===== config.mk =====
export PLATFORM = ihp-sg13g2
export DESIGN_NAME = reg_op_seq
export DESIGN_NICKNAME = d
export VERILOG_FILES = /design/src/rtl/reg_op_seq.sv
export SDC_FILE = /design/constraint.sdc
export NUM_CORES = 1
export LEC_CHECK = 0
export BUFFER_PORTS_ARGS = -buffer_cell sg13g2_buf_2
export CORE_MARGIN = 20
export CORE_UTILIZATION = 38
export CTS_BUF_LIST = sg13g2_buf_2 sg13g2_buf_4 sg13g2_buf_8
export CTS_CLUSTER_DIAMETER = 120
export CTS_CLUSTER_SIZE = 4
export DETAILED_ROUTE_END_ITERATION = 16
export HOLD_SLACK_MARGIN = 0.06
export SETUP_SLACK_MARGIN = 0.02
export SLEW_MARGIN = 20
export SYNTH_ARGS = -nofsm -noshare
export SYNTH_HDL_FRONTEND = slang
export SYNTH_SLANG_ARGS = --single-unit

===== constraint.sdc =====
create_clock -name clk -period 3.9 [get_ports clk]
set_input_delay 0.585 -clock clk [delete_from_list [all_inputs] [get_ports clk]]
set_output_delay 0.585 -clock clk [all_outputs]
set_load 0.02 [all_outputs]

===== src/rtl/reg_op_seq.sv =====
// Multi-cycle register-to-register operation sequencer driving an 8x8 register file port.
// Optional saturating arithmetic is enabled by defining REG_OP_SAT_EN.
module reg_op_seq #(
    parameter int unsigned WIDTH = 8,
    parameter int unsigned AW    = 3
) (
    input  logic             clk,
    input  logic             reset,
    input  logic             cmd_valid,
    output logic             cmd_ready,
    input  logic [1:0]       cmd_op,
    input  logic [AW-1:0]    cmd_rd,
    input  logic [AW-1:0]    cmd_rs1,
    input  logic [AW-1:0]    cmd_rs2,
    input  logic [WIDTH-1:0] cmd_imm,
    output logic             rf_load,
    output logic [AW-1:0]    rf_sel,
    output logic [WIDTH-1:0] rf_d,
    input  logic [WIDTH-1:0] rf_q,
    output logic [WIDTH-1:0] result,
    output logic             flag_z,
    output logic             flag_c,
    output logic             done
);

    localparam logic [1:0] OP_ADD = 2'b00;
    localparam logic [1:0] OP_SUB = 2'b01;
    localparam logic [1:0] OP_XOR = 2'b10;
    localparam logic [1:0] OP_LDI = 2'b11;

    typedef enum logic [2:0] {
        IDLE = 3'd0,
        RD_A = 3'd1,
        RD_B = 3'd2,
        EXEC = 3'd3,
        WB   = 3'd4
    } state_t;

    state_t           state, state_nx;
    logic [1:0]       op_q, op_nx;
    logic [AW-1:0]    rd_q, rd_nx;
    logic [AW-1:0]    rs2_q, rs2_nx;
    logic [WIDTH-1:0] imm_q, imm_nx;
    logic [WIDTH-1:0] opa_q, opa_nx;
    logic [WIDTH-1:0] opb_q, opb_nx;
    logic [WIDTH-1:0] result_nx;
    logic             z_nx, c_nx;
    logic             ready_nx, load_nx, done_nx;
    logic [AW-1:0]    sel_nx;
    logic [WIDTH-1:0] d_nx;

    logic [WIDTH:0]   alu_sum;
    logic [WIDTH-1:0] alu_res;
    logic             alu_c;

    // ALU on the latched operands and command
    always_comb begin
        alu_sum = {1'b0, opa_q} + {1'b0, opb_q};
        alu_res = '0;
        alu_c   = 1'b0;
        case (op_q)
            OP_ADD: begin
                alu_res = alu_sum[WIDTH-1:0];
                alu_c   = alu_sum[WIDTH];
`ifdef REG_OP_SAT_EN
                if (alu_sum[WIDTH]) alu_res = '1;
`endif
            end
            OP_SUB: begin
                alu_res = opa_q - opb_q;
                alu_c   = (opa_q < opb_q);
`ifdef REG_OP_SAT_EN
                if (opa_q < opb_q) alu_res = '0;
`endif
            end
            OP_XOR:  alu_res = opa_q ^ opb_q;
            OP_LDI:  alu_res = imm_q;
            default: alu_res = '0;
        endcase
    end

    // Next state and next registered outputs; rs1 is consumed straight into rf_sel at accept
    always_comb begin
        state_nx  = state;
        op_nx     = op_q;
        rd_nx     = rd_q;
        rs2_nx    = rs2_q;
        imm_nx    = imm_q;
        opa_nx    = opa_q;
        opb_nx    = opb_q;
        result_nx = result;
        z_nx      = flag_z;
        c_nx      = flag_c;
        load_nx   = 1'b0;
        sel_nx    = '0;
        d_nx      = '0;
        done_nx   = 1'b0;
        ready_nx  = 1'b0;

        case (state)
            IDLE: begin
                if (cmd_valid) begin
                    op_nx  = cmd_op;
                    rd_nx  = cmd_rd;
                    rs2_nx = cmd_rs2;
                    imm_nx = cmd_imm;
                    if (cmd_op == OP_LDI) begin
                        state_nx = EXEC;
                    end else begin
                        state_nx = RD_A;
                        sel_nx   = cmd_rs1;
                    end
                end
            end
            RD_A: begin
                opa_nx   = rf_q;
                sel_nx   = rs2_q;
                state_nx = RD_B;
            end
            RD_B: begin
                opb_nx   = rf_q;
                state_nx = EXEC;
            end
            EXEC: begin
                result_nx = alu_res;
                z_nx      = (alu_res == '0);
                c_nx      = alu_c;
                load_nx   = 1'b1;
                sel_nx    = rd_q;
                d_nx      = alu_res;
                state_nx  = WB;
            end
            WB: begin
                done_nx  = 1'b1;
                state_nx = IDLE;
            end
            default: state_nx = IDLE;
        endcase

        ready_nx = (state_nx == IDLE);
    end

    always_ff @(posedge clk or negedge reset) begin
        if (!reset) begin
            state     <= IDLE;
            op_q      <= '0;
            rd_q      <= '0;
            rs2_q     <= '0;
            imm_q     <= '0;
            opa_q     <= '0;
            opb_q     <= '0;
            result    <= '0;
            flag_z    <= 1'b0;
            flag_c    <= 1'b0;
            cmd_ready <= 1'b1;
            rf_load   <= 1'b0;
            rf_sel    <= '0;
            rf_d      <= '0;
            done      <= 1'b0;
        end else begin
            state     <= state_nx;
            op_q      <= op_nx;
            rd_q      <= rd_nx;
            rs2_q     <= rs2_nx;
            imm_q     <= imm_nx;
            opa_q     <= opa_nx;
            opb_q     <= opb_nx;
            result    <= result_nx;
            flag_z    <= z_nx;
            flag_c    <= c_nx;
            cmd_ready <= ready_nx;
            rf_load   <= load_nx;
            rf_sel    <= sel_nx;
            rf_d      <= d_nx;
            done      <= done_nx;
        end
    end

endmodule


===== ihp-sg13g2_excerpts/config.mk =====
# Some lines of ihp-sg13g2/config.mk
# The design's config.mk overrides what is set with ?=.
export DONT_USE_CELLS += \
sg13g2_lgcp_1 \
sg13g2_sighold \
sg13g2_slgcp_1 \
sg13g2_dfrbp_2
export IO_PLACER_V ?= Metal2
export IO_PLACER_H ?= Metal3
export MIN_ROUTING_LAYER    ?= Metal2
export MAX_ROUTING_LAYER    ?= Metal5

===== ihp-sg13g2_excerpts/tech.lef =====
# Some lines of ihp-sg13g2/lef/sg13g2_tech.lef
LAYER Metal1
  TYPE ROUTING ;
  DIRECTION HORIZONTAL ;
  PITCH 0.42 ;
  WIDTH 0.16 ;
END Metal1
LAYER Metal2
  TYPE ROUTING ;
  DIRECTION VERTICAL ;
  PITCH 0.48 ;
  WIDTH 0.20 ;
END Metal2
LAYER Metal3
  TYPE ROUTING ;
  DIRECTION HORIZONTAL ;
  PITCH 0.42 ;
  WIDTH 0.20 ;
END Metal3
LAYER Metal4
  TYPE ROUTING ;
  DIRECTION VERTICAL ;
  PITCH 0.48 ;
  WIDTH 0.20 ;
END Metal4
LAYER Metal5
  TYPE ROUTING ;
  DIRECTION HORIZONTAL ;
  PITCH 0.42 ;
  WIDTH 0.20 ;
END Metal5
# Some lines of ihp-sg13g2/lef/sg13g2_stdcell.lef
SITE CoreSite
  CLASS CORE ;
  SIZE 0.48 BY 3.78 ;
END CoreSite

===== ihp-sg13g2_excerpts/setRC.tcl =====
# Some lines of ihp-sg13g2/setRC.tcl
# Resistance in kohm and capacitance in pF, per um of wire. Final timing uses extracted values instead.
set_layer_rc -layer Metal2 -resistance 2.53519E-03 -capacitance 1.69121E-04
set_layer_rc -layer Metal3 -resistance 1.54329E-03 -capacitance 1.82832E-04
set_layer_rc -layer Metal4 -resistance 6.31424E-04 -capacitance 1.66454E-04
set_layer_rc -layer Metal5 -resistance 6.84051E-04 -capacitance 8.57431E-05
set_wire_rc -signal -resistance 2.07259E-03 -capacitance 1.73072E-04
set_wire_rc -clock -resistance 2.48603E-03 -capacitance 1.44812E-04

===== ihp-sg13g2_excerpts/cells.lib =====
/* An excerpt, not the whole library; the values are those that the flow read. Cells: for some kinds
   of gate, the type with the most instances after synthesis (run 1). It also covers part of the
   worst setup path after layout (run 1). Delay tables are given for some arcs of that path, cut to
   the rows and columns near its slews and loads. Where several tables fit an arc's edges, the
   slowest sets its delay; tables that set no delay on this path are left out. Everything else is
   left out. */
/* ihp-sg13g2/lib/sg13g2_stdcell_typ_1p20V_25C.lib */
library (sg13g2_stdcell_typ_1p20V_25C) {
  delay_model : table_lookup;
  capacitive_load_unit (1,pf);
  leakage_power_unit : "1pW";
  time_unit : "1ns";
  voltage_unit : "1V";
  nom_temperature : 25;
  nom_voltage : 1.2;
  operating_conditions (sg13g2_stdcell_typ_1p20V_25C) {
    process : 1;
    temperature : 25;
    voltage : 1.2;
  }
  lu_table_template (TIMING_DELAY_7x7ds1) {
    variable_1 : input_net_transition;
    variable_2 : total_output_net_capacitance;
  }
  cell (sg13g2_a221oi_1) {
    area : 14.5152;
    pin (Y) {
      direction : "output";
      function : "!((A1*A2)+(B1*B2)+C1)";
      timing () {
        related_pin : "C1";
        timing_sense : negative_unate;
        timing_type : combinational;
        when : "(!A1 * !A2 * B1 * !B2)";
        cell_rise (TIMING_DELAY_7x7ds1) {
          index_1 ("0.0186, 0.0966, 0.174");
          index_2 ("0.001, 0.0234, 0.039, 0.0648");
          values ( \
            "0.0608354, 0.227885, 0.341697, 0.529318", \
            "0.0892334, 0.26018, 0.37449, 0.563122", \
            "0.109292, 0.292247, 0.406441, 0.594483" \
          );
        }
      }
    }
    pin (A1) {
      direction : "input";
      capacitance : 0.00296655;
      rise_capacitance : 0.00294125;
      fall_capacitance : 0.00299185;
    }
    pin (A2) {
      direction : "input";
      capacitance : 0.00300247;
      rise_capacitance : 0.00305076;
      fall_capacitance : 0.00295419;
    }
    pin (B1) {
      direction : "input";
      capacitance : 0.00292453;
      rise_capacitance : 0.00291621;
      fall_capacitance : 0.00293285;
    }
    pin (B2) {
      direction : "input";
      capacitance : 0.00302059;
      rise_capacitance : 0.00308525;
      fall_capacitance : 0.00295594;
    }
    pin (C1) {
      direction : "input";
      capacitance : 0.0028559;
      rise_capacitance : 0.00293337;
      fall_capacitance : 0.00277843;
    }
  }
  cell (sg13g2_buf_1) {
    area : 7.2576;
    pin (X) {
      direction : "output";
      function : "A";
      timing () {
        related_pin : "A";
        timing_sense : positive_unate;
        timing_type : combinational;
        cell_rise (TIMING_DELAY_7x7ds1) {
          index_1 ("0.0186, 0.0966, 0.174");
          index_2 ("0.0234, 0.039");
          values ( \
            "0.115315, 0.158891", \
            "0.149228, 0.192875", \
            "0.170779, 0.214343" \
          );
        }
      }
    }
    pin (A) {
      direction : "input";
      capacitance : 0.00226339;
      rise_capacitance : 0.00229273;
      fall_capacitance : 0.00223405;
    }
  }
  cell (sg13g2_dfrbpq_1) {
    area : 48.9888;
    cell_leakage_power : 510.516;
    pin (Q) {
      direction : "output";
      function : "IQ";
    }
    pin (CLK) {
      direction : "input";
      capacitance : 0.00276968;
      rise_capacitance : 0.00296935;
      fall_capacitance : 0.00253673;
    }
    pin (D) {
      direction : "input";
      capacitance : 0.00141962;
      rise_capacitance : 0.00140953;
      fall_capacitance : 0.00142972;
    }
    pin (RESET_B) {
      direction : "input";
      capacitance : 0.00508666;
      rise_capacitance : 0.00509659;
      fall_capacitance : 0.00507838;
    }
    ff (IQ,IQN) {
      clear : "RESET_B'";
      clocked_on : "CLK";
      next_state : "D";
    }
  }
  cell (sg13g2_mux2_1) {
    area : 18.144;
    cell_leakage_power : 246.339;
    pin (X) {
      direction : "output";
      function : "(!S*A0)+(S*A1)";
    }
    pin (A0) {
      direction : "input";
      capacitance : 0.00278055;
      rise_capacitance : 0.00282301;
      fall_capacitance : 0.00273808;
    }
    pin (A1) {
      direction : "input";
      capacitance : 0.00288461;
      rise_capacitance : 0.0029269;
      fall_capacitance : 0.00284232;
    }
    pin (S) {
      direction : "input";
      capacitance : 0.00505031;
      rise_capacitance : 0.00509659;
      fall_capacitance : 0.00500403;
    }
  }
  cell (sg13g2_nand2_1) {
    area : 7.2576;
    cell_leakage_power : 81.2456;
    pin (Y) {
      direction : "output";
      function : "!(A*B)";
    }
    pin (A) {
      direction : "input";
      capacitance : 0.00288593;
      rise_capacitance : 0.00292764;
      fall_capacitance : 0.00284422;
    }
    pin (B) {
      direction : "input";
      capacitance : 0.00297812;
      rise_capacitance : 0.00309603;
      fall_capacitance : 0.0028602;
    }
  }
  cell (sg13g2_nor2_1) {
    area : 7.2576;
    cell_leakage_power : 82.9235;
    pin (Y) {
      direction : "output";
      function : "!(A+B)";
    }
    pin (A) {
      direction : "input";
      capacitance : 0.00304068;
      rise_capacitance : 0.00301218;
      fall_capacitance : 0.00306918;
    }
    pin (B) {
      direction : "input";
      capacitance : 0.00291906;
      rise_capacitance : 0.00299277;
      fall_capacitance : 0.00284534;
    }
  }
  cell (sg13g2_nor4_2) {
    area : 21.7728;
    pin (Y) {
      direction : "output";
      function : "!(A+B+C+D)";
      timing () {
        related_pin : "B";
        timing_sense : negative_unate;
        timing_type : combinational;
        cell_rise (TIMING_DELAY_7x7ds1) {
          index_1 ("0.0186, 0.0966");
          index_2 ("0.001, 0.0468");
          values ( \
            "0.106402, 0.381209", \
            "0.131772, 0.407908" \
          );
        }
      }
    }
    pin (A) {
      direction : "input";
      capacitance : 0.00575888;
      rise_capacitance : 0.00569235;
      fall_capacitance : 0.0058254;
    }
    pin (B) {
      direction : "input";
      capacitance : 0.00571716;
      rise_capacitance : 0.00569981;
      fall_capacitance : 0.0057345;
    }
    pin (C) {
      direction : "input";
      capacitance : 0.00567206;
      rise_capacitance : 0.00570015;
      fall_capacitance : 0.00564397;
    }
    pin (D) {
      direction : "input";
      capacitance : 0.00553397;
      rise_capacitance : 0.00571868;
      fall_capacitance : 0.00534926;
    }
  }
  cell (sg13g2_or4_1) {
    area : 14.5152;
    pin (X) {
      direction : "output";
      function : "(A+B+C+D)";
      timing () {
        related_pin : "B";
        timing_sense : positive_unate;
        timing_type : combinational;
        cell_fall (TIMING_DELAY_7x7ds1) {
          index_1 ("0.0186, 0.0966");
          index_2 ("0.001, 0.0234, 0.039, 0.0648");
          values ( \
            "0.181325, 0.268258, 0.309495, 0.371542", \
            "0.207851, 0.294941, 0.336359, 0.39829" \
          );
        }
      }
    }
    pin (A) {
      direction : "input";
      capacitance : 0.00258785;
      rise_capacitance : 0.00260102;
      fall_capacitance : 0.00257468;
    }
    pin (B) {
      direction : "input";
      capacitance : 0.00249715;
      rise_capacitance : 0.00253225;
      fall_capacitance : 0.00246206;
    }
    pin (C) {
      direction : "input";
      capacitance : 0.00246439;
      rise_capacitance : 0.00251537;
      fall_capacitance : 0.00241342;
    }
    pin (D) {
      direction : "input";
      capacitance : 0.00238229;
      rise_capacitance : 0.00248657;
      fall_capacitance : 0.00227801;
    }
  }
}

* After elaboration in Yosys (flattened, before gate mapping) *
Cells that the tools add are included.

operators by class
  bitwise gates (word level) = 1
  add/sub/neg operators = 2
  $lt $le $gt $ge = 1
  reductions and logical operators = 5
  eq/ne operators = 8
  multiplexer cells = 11

operator list
  kind                  count
  $pmux W8 S4           1
  $pmux W3 S4           1
  $add A8 B8 Y9         1
  $mux W3               3
  $pmux W3 S3           1
  $logic_not A8 Y1      1
  $lt A8 B8 Y1          1
  $mux W8               1
  $sub A8 B8 Y8         1
  $xor A8 B8 Y8         1
  $eq A2 B2 Y1 const B  3
  $eq A3 B2 Y1 const B  2
  $logic_not A3 Y1      2
  $eq A3 B1 Y1 const B  1
  $eq A3 B3 Y1 const B  1
  $eq A2 B1 Y1 const B  1
  $logic_not A2 Y1      1
  $mux W1               2
  $mux W2               1
  $pmux W1 S2           1
  $reduce_and A2 Y1     1

word-level totals
  output and inout bits = 24
  input port bits = 30
  word-level logic and storage cells = 43
  flip-flop bits (word level) = 59

* Longest topological paths before layout *
Gate-level depths: netlist (run 1).

  depth after elaboration = 5
  depth in mapped cells = 10
  gate-level depth less buffers = 8

* Worst setup path after synthesis (run 1) *
OpenSTA, ideal clock, no wires.

  kind = flip-flop to flip-flop
  start = register opb_q[0]
  end = register flag_z
  path buffers = 1
  cell stages (with the launch flop) = 10
  period minus slack after synthesis = 1.472 ns
  path slack = 2.428 ns
  arrival = 1.348 ns
  setup time = 0.124 ns
  required time = 3.776 ns
  path through = dfrbpq_1 > buf_8 > a21o_2 > a221oi_1 > or4_1 > a221oi_1 > o21ai_1 > and2_1 > nor4_2 > o21ai_1

on the way
  longest elaborated chain between the ends = 3
  elaborated cells on any way between the ends = 5
  classes of those cells = add/sub (2); mux (1); bitwise (1); reduce/logical (1)

RTL lines
  item                                         RTL line  RTL
  start, declared                              45        logic [WIDTH-1:0] opb_q, opb_nx;
  start signal, assigned                       167       opb_q <= opb_nx;
  $sub A8 B8 Y8, or another cell as far along  70        alu_res = opa_q - opb_q;
  $pmux W8 S4 (*)                              61        case (op_q)
  $logic_not A8 Y1 (*)                         126       z_nx = (alu_res == '0);
  end signal, assigned                         169       flag_z <= z_nx;
  end, declared                                21        output logic flag_z,

Mark *: on every way between the ends. The rest lies on a longest branch, timed or not.
A chain may end at the register's enable or synchronous reset.

* Worst setup path in the final report (run 1) *
  start = register opb_q[2]
  end = register flag_z

The elaborated chain is that of the path after synthesis.

* Cells and area after synthesis (run 1), for the excerpt's cell types *
cells by type
  library cell                   count  area of all instances (um2)
  dfrbpq_1                       58     2841.4
  nor2_1                         30     217.7
  mux2_1                         29     526.2
  nand2_1                        28     203.2
  a221oi_1                       13     188.7
  buf_1                          12     87.1
  or4_1                          4      58.1
  nor4_2                         1      21.8
  types not in the excerpt (24)  189    1872.2
  all cells                      364    6016.2

* Cell delays on the worst setup path of the routed design (run 1) *
With extracted wires. A load is pins plus wire; the timer also models wire resistance, so a delay can differ from the table's value at that load.

launch
  kind = flip-flop to flip-flop
  clock arrival at the launching flip-flop = 0.3262 ns

arcs
  library cell  pins      edge in and out  input wire delay (ns)  input slew (ns)  fanout  load (pF)  cell delay (ns)  arrival at the output (ns)
  dfrbpq_1      CLK to Q  rise to rise     0.0000                 0.0302           5       0.0196     0.2160           0.5421
  buf_1         A to X    rise to rise     0.0004                 0.0871           8       0.0371     0.1830           0.7256
  or2_1         A to X    rise to rise     0.0002                 0.1564           4       0.0155     0.1555           0.8813
  a21oi_1       B1 to Y   rise to fall     0.0000                 0.0730           1       0.0035     0.0451           0.9264
  or4_1         B to X    fall to fall     0.0000                 0.0573           5       0.0276     0.2923           1.2188
  a221oi_1      C1 to Y   fall to rise     0.0004                 0.1160           6       0.0266     0.2916           1.5108
  o21ai_1       A1 to Y   rise to fall     0.0004                 0.3839           2       0.0082     0.1645           1.6756
  and2_1        A to X    fall to fall     0.0001                 0.1070           2       0.0110     0.1184           1.7942
  nor4_2        B to Y    fall to rise     0.0001                 0.0449           1       0.0050     0.1388           1.9331
  o21ai_1       A1 to Y   rise to fall     0.0000                 0.1095           1       0.0022     0.0816           2.0147

end of the path
  arrival = 2.0147 ns
  required time = 4.1093 ns
  path slack = 2.0946 ns

==> results of run 1 <==
synth_stat cells (4+ instances only):
library cell and count:
nand2_1 28, a21oi_1 18, nand4_1 6, nand3b_1 4, nor2b_1 11, and2_1 11, a22oi_1 8, or2_1 6
mux2_1 29, nand3_1 14, inv_1 20, buf_1 12, nor2_1 30, a221oi_1 13, xnor2_1 6, nand2b_1 10
dfrbpq_1 58, and4_1 4, and3_1 5, nor3_1 12, or4_1 4, a21o_1 13, o21ai_1 26
state kept, by name (all words and copies together) (netlist names), 2 cells and up:
name    cells
rd_q        3
state       2
imm_q       8
op_q        2
rf_sel      3
opa_q       8
rs2_q       3
result      8
opb_q       8
rf_d        8
power breakdown:
| part | switching, µW | internal, µW | total, µW |
|---|---|---|---|
| Sequential | 125 | 1190 | 1320 |
| Clock | 174 | 313 | 487 |
| Combinational | 784 | 592 | 1380 |
per-layer routing:
layer | vias up | GRT usage, %
Metal1 | 1515 | -
Metal5 | - | 0
Metal2 | 1326 | 14.76
Metal4 | 0 | 0.06496
Metal3 | 74 | 9.732
per-stage QoR:
step           util [%]  hold WS [ns]
2_1_floorplan         -        0.2469
3_3_place_gp      43.25        0.2554
3_5_place_dp      43.25        0.2665
4_1_cts           46.05        0.2754
5_1_grt           46.05        0.2878
6_report          46.05        0.2759
area by class of cell:
cell class / instances / share of cell area, %
Multi-Input combinational cell: 268 / 41.42
Sequential cell: 58 / 40.72
Timing Repair Buffer: 85 / 10.22
Clock buffer: 17 / 5.616
Inverter: 20 / 1.560
Clock inverter: 6 / 0.4680
final timing paths:
| path | end | slack (ns) | cells after the start |
|---|---|---|---|
| min reg2reg | done | 0.28 | 1 |
| min in group asynchronous | rf_sel[0] | 0.44 | 1 |
| max | flag_z | 2.09 | 9 |
| max in group asynchronous | opa_q[2] | 2.53 | 5 |
| max reg2reg | flag_z | 2.09 | 9 |
| min | done | 0.28 | 1 |
cell families (layout without fill, tap and decap cells):
kind of cell / after synthesis / count (layout) / synth area share [%]
flip-flops: 58 / 58 / 47.23
XOR/XNOR: 9 / 9 / 2.171
multiplexers: 29 / 29 / 8.746
AND/OR/NAND/NOR: 150 / 150 / 22.68
buffers and inverters: 38 / 128 / 4.735
AO/OA/AOI/OAI: 80 / 80 / 14.44
==> impl_metrics.py, run 1 <==
metrics = {
    "clock_network": {
        "ctsResizeCount": 0,
        "ctsHoldBuffers": 0,
        "cts_buffer_depth": 2,
        "insertion_delay_ns": 0.33,
        "cts_buffers": 17,
        "cts_tree": "done",
        "htree_num_levels": 4,
        "cts_setup_buffers": 0,
        "cts.sinks": 58,
        "cts-root-buf": "buf_4",
        "clk_pin_slew_ns": 0.03,
    },
    "sta": {
        "rsz0062_at_grt": "false",
        "tns_ns": 0,
        "finalCritPeriodShare_pct": 46.29,
        "fmaxAchievable_mhz": 553.9,
        "setup_viol": 0,
        "worst_pin_slew_ns": 0.3841,
        "period_needed_ns": 1.805,
        "slew_viol_final": 0,
        "hold_violations": 0,
        "maxSlewHeadroom_pct": 84.68,
        "clock_skew_ns": 0.004214,
        "drv_fanout": 1,
        "worst_slack_ns": 2.095,
    },
    "route": {
        "dr_wl_metal4_um": 393,
        "wl_per_cell_um": 26.11,
        "drt_iter0_markers": 154,
        "wl_metal2_mm": 6.073,
        "drcViolationCount": 0,
        "wl_metal3_mm": 5.387,
        "viasPerCell": 6.421,
        "vias": 2915,
        "maxUsedRoutingLayer": "Metal4",
        "dr.pass1.iters": 4,
        "ant_nets": 0,
        "routed_wl_mm": 11.85,
    },
    "critical_path": {
        "critPathLaunch": "opb_q[2]",
        "crit_chain": "buf_1 -> or2_1 -> a21oi_1 -> or4_1 -> a221oi_1 -> o21ai_1 -> and2_1 -> nor4_2 -> o21ai_1",
        "worstSetupPathType": "flop to flop",
        "path_buf_inv": 1,
        "critPathArrivalTime_ns": 2.01,
        "critPathMaxFanout": 8,
        "slowest_delay_ns": 0.29,
        "startpoint_type": "flop",
        "crit_slowest_cell": "or4_1",
        "required_ns": 4.11,
        "setup.worst_path.end_class": "flop",
        "cpMostUsedCell": "o21ai_1",
        "crit_family": "simple AND/OR/NAND/NOR gates",
        "reg2reg_from": "opb_q[2]",
    },
    "logic_synthesis": {
        "synth_cell_types": 32,
        "syn_inst": 364,
        "ys_seq_area_share_pct": 47.23,
        "synth_top_area_share_pct": 47.23,
        "syn_avg_cell_area_um2": 16.53,
        "yosysWarnings": 1,
        "synth_seq_cells": 58,
        "synthTopCellsByArea": "dfrbpq_1 (47%), mux2_1 (8.7%), o21ai_1 (3.9%), nor2_1 (3.6%), nand2_1 (3.4%)",
        "synth_fp_nets": 394,
        "netlist_area_mm2": 0.006017,
        "synth_area_leader_cell": "dfrbpq_1",
        "synthFlopType": "dfrbpq_1",
    },
    "finish": {
        "area_delta_synth_final_pct": 15.98,
        "final_common_cell": "dfrbpq_1",
        "design_area_mm2": 0.006978,
        "final_cell_mix": "dfrbpq_1 (58), buf_2 (53), buf_1 (32)",
        "ff_latch_area_mm2": 0.002841,
        "multi_input_area_mm2": 0.002890,
        "drive_above_1_share_pct": 16.08,
        "n_antenna_cell": 0,
        "fin_cells": 454,
        "nFillCells": 913,
        "layout.nets": 480,
    },
    "global_route": {
        "overflow": 0,
        "grt_pass1_wl_mm": 18.89,
        "track_usage_pct": 5.995,
        "grt_pass1_vias": 3001,
        "grt_max_degree": 17,
        "grt_antenna_before_repair": 0,
    },
    "place": {
        "hpwl_mm": 9.489,
        "place_ws_ns": 2.123,
        "numPortBuffers": 53,
        "place_area_mm2": 0.006554,
        "place_congestion": 0.5223,
        "numPlacedInstances": 431,
    },
    "floorplanning": {
        "die-area_mm2": 0.02750,
        "dieHeight_um": 165.8,
        "ios": 54,
        "die_x_um": 165.8,
        "initial_core_util_pct": 39.70,
        "placementRows": 32,
        "tap-cell-count": 0,
        "core_mm2": 0.01515,
    },
    "power_and_ir_drop": {
        "peakVddDrop_uv": 3898,
        "power_density_mw_per_mm2": 455.7,
        "cellLeakagePower_uw": 0.5469,
        "power_uw": 3180,
    },
    "hold_path": {
        "min-delay-start": "state[0]",
        "worstHoldPathType": "flop to flop",
    },
    "run_status": {
        "violations": "max-fanout violations",
        "status": "complete, but fails checks",
    },
    "flow_run": {
        "maxCapViolations": 0,
    },
}
Note: power is estimated with default switching activity, not from simulation.
==> run 2, diff against run 1 <==
- ABC_AREA: unset -> 1
- clock period: 3.9 -> 1.6 ns (I/O delays scaled with it)
==> run 2 against run 1 <==
Compared with the run above:
- global-route usage decreased by 0.68 points
- core utilization increased by 2.8 points
- sequential cell count unchanged
- die area decreased by 11%
- largest power group is now registers
- final cell count decreased by 11%
- via count decreased by 23%
- fmax increased by 24%
- sequential share of layout area increased by 5.2 points
- non-clock buffer count decreased by 5
- synthesized area decreased by 15%
- highest routed layer unchanged
- critical path type unchanged
- clock-buffer cell count unchanged
- critical endpoint unchanged
- the flow still finishes with violations (max-fanout violations)
==> impl_metrics.py, run 2 <==
metrics = {
    "logic_synthesis": {
        "synthFlopType": "dfrbpq_1",
        "synth_area_leader_cell": "dfrbpq_1",
        "synthTopCellsByArea": "dfrbpq_1 (56%), nand2_1 (7.7%), nand3_1 (5.1%), mux2_1 (5.0%), o21ai_1 (4.6%)",
        "synth_cell_types": 22,
        "yosysWarnings": 1,
        "synth_fp_nets": 339,
        "ys_seq_area_share_pct": 55.54,
        "yosysMostFrequentCell": "dfrbpq_1",
        "syn_avg_cell_area_um2": 16.56,
        "netlist_area_mm2": 0.005117,
        "yosys-top-cells-count": "dfrbpq_1 (58), nand2_1 (54), inv_1 (37)",
        "synth_seq_cells": 58,
        "synth_top_area_share_pct": 55.54,
        "syn_inst": 309,
    },
    "route": {
        "dr.pass1.iters": 4,
        "dr_wl_metal4_um": 27,
        "ant_nets": 0,
        "wl_per_cell_um": 22.26,
        "routed_wl_mm": 9.036,
        "wl_metal2_mm": 5.055,
        "wl_metal3_mm": 3.953,
        "viasPerCell": 5.512,
        "drcViolationCount": 0,
        "vias": 2238,
        "drt_iter0_markers": 100,
    },
    "global_route": {
        "track_usage_pct": 5.316,
        "grt_antenna_before_repair": 0,
        "overflow": 0,
        "grt_max_degree": 17,
        "grt_pass1_vias": 2375,
        "grt_pass1_wl_mm": 14.20,
    },
    "clock_network": {
        "cts_buffers": 17,
        "cts-root-buf": "buf_4",
        "htree_num_levels": 4,
        "ctsHoldBuffers": 0,
        "insertion_delay_ns": 0.33,
        "clk_pin_slew_ns": 0.03,
        "cts.sinks": 58,
        "cts_buffer_depth": 2,
        "cts_tree": "done",
    },
    "power_and_ir_drop": {
        "power_density_mw_per_mm2": 1078,
        "cellLeakagePower_uw": 0.4356,
        "power_uw": 6681,
        "peakVddDrop_uv": 21610,
    },
    "sta": {
        "slew_viol_final": 0,
        "tns_ns": 0,
        "drv_fanout": 1,
        "clock_skew_ns": 0.003806,
        "fmaxAchievable_mhz": 685.9,
        "setup_viol": 0,
        "period_needed_ns": 1.458,
        "finalCritPeriodShare_pct": 91.12,
        "maxSlewHeadroom_pct": 84.14,
        "hold_violations": 0,
        "worst_pin_slew_ns": 0.3977,
        "rsz0062_at_grt": "false",
    },
    "critical_path": {
        "path_buf_inv": 0,
        "worstSetupPathType": "flop to flop",
        "cpMostUsedCell": "nand2_2",
        "critPathArrivalTime_ns": 1.67,
        "required_ns": 1.81,
        "r2r_slack_ns": 0.14,
        "crit_chain": "xor2_1 -> nand2b_2 -> nand2_2 -> nand2_2 -> nand2_2 -> nand2_2 -> nand2_2 -> nand2_2 -> nand2_2 -> nand2_2 -> nand2_2 -> nand2_2 -> nand2_2 -> nand2_2 -> nand2_1 -> nor2b_1 -> nor2_1 -> nand2_1 -> nand2_1",
        "critPathMaxFanout": 5,
        "startpoint_type": "flop",
        "crit_family": "simple AND/OR/NAND/NOR gates",
        "slowest_delay_ns": 0.21,
        "setup.worst_path.end_class": "flop",
        "crit_slowest_cell": "dfrbpq_2",
    },
    "floorplanning": {
        "ios": 54,
        "initial_core_util_pct": 40.35,
        "tap-cell-count": 0,
        "dieHeight_um": 156.0,
        "die_x_um": 156.0,
        "placementRows": 29,
        "die-area_mm2": 0.02435,
        "core_mm2": 0.01268,
    },
    "place": {
        "hpwl_mm": 6.986,
        "numPortBuffers": 53,
        "place_congestion": 0.4915,
        "place_area_mm2": 0.005723,
        "numPlacedInstances": 379,
    },
    "flow_run": {
        "maxCapViolations": 0,
    },
    "finish": {
        "area_delta_synth_final_pct": 21.17,
        "layout.nets": 432,
        "design_area_mm2": 0.006200,
        "drive_above_1_share_pct": 24.88,
        "fin_util_pct": 48.89,
        "fin_cells": 406,
        "n_antenna_cell": 0,
        "final_cell_mix": "dfrbpq_1 (54), buf_2 (54), nand2_1 (50)",
    },
    "run_status": {
        "status": "complete, but fails checks",
        "violations": "max-fanout violations",
    },
    "hold_path": {
        "worstHoldPathType": "input port to flop",
    },
}
run 2: area by class of cell:
cell class              instances  area [µm²]
fillers                       767        6481
flip-flops and latches         58        2849
multi-input cells             208        2045
repair buffers                 80       678.6
clock buffers                  17       391.9
inverters                      37       203.2
clock inverters                 6       32.66
run 2: logic make-up after synthesis:
family                 synth area share, %
AND/OR/NAND/NOR                      22.87
flip-flops                           55.54
AO/OA/AOI/OAI                        9.284
buffers and inverters                4.788
multiplexers                         4.965
XOR/XNOR                             2.553
run 2: per-layer routing:
metal	up-vias	track usage [%]	part of all wire, %
Metal5	-	0	0
Metal4	0	0	0.30
Metal3	8	8.636	44
Metal2	981	13.16	56
Metal1	1249	-	-
run 2: timing repair:
| item | 4_1_cts | 5_1_grt |
|---|---|---|
| setup endpoints to repair | 0 | 5 |
| setup buffers | 0 | 4 |
| resized for setup | 0 | 9 |
run 2: power breakdown:
part	switching (µW)	internal [µW]
combinational	1370	979
clock	421	763
sequential	272	2880
run 2: worst reg2reg max path, stage by stage (launching register included):
cell and delay, ns:
dfrbpq_2 0.21, xor2_1 0.20, nand2b_2 0.09, nand2_2 0.04, nand2_2 0.06, nand2_2 0.05
nand2_2 0.06, nand2_2 0.04, nand2_2 0.06, nand2_2 0.04, nand2_2 0.06, nand2_2 0.04
nand2_2 0.06, nand2_2 0.04, nand2_2 0.06, nand2_1 0.05, nor2b_1 0.03, nor2_1 0.07
nand2_1 0.05, nand2_1 0.03
run 2: worst paths after layout:
check	start	to	cells past startpoint
worst min register to register	result[7]	result[7]	2
worst max-delay path	opa_q[1]	flag_z	19
worst min-delay path	cmd_rs1[1]	rf_sel[1]	3
max in group asynchronous	reset	imm_q[2]	3
min in group asynchronous	reset	result[6]	1
worst max register to register	opa_q[1]	flag_z	19
run 2: through the flow:
stage	worst slack (ns)	hold slack (ns)
global route	0.005025	0.06762
global placement	0.1473	0.2845
floorplan	0.2652	0.2863
CTS	0.1039	0.07336
detailed placement	0.1236	0.2913
finish	0.1421	0.08731
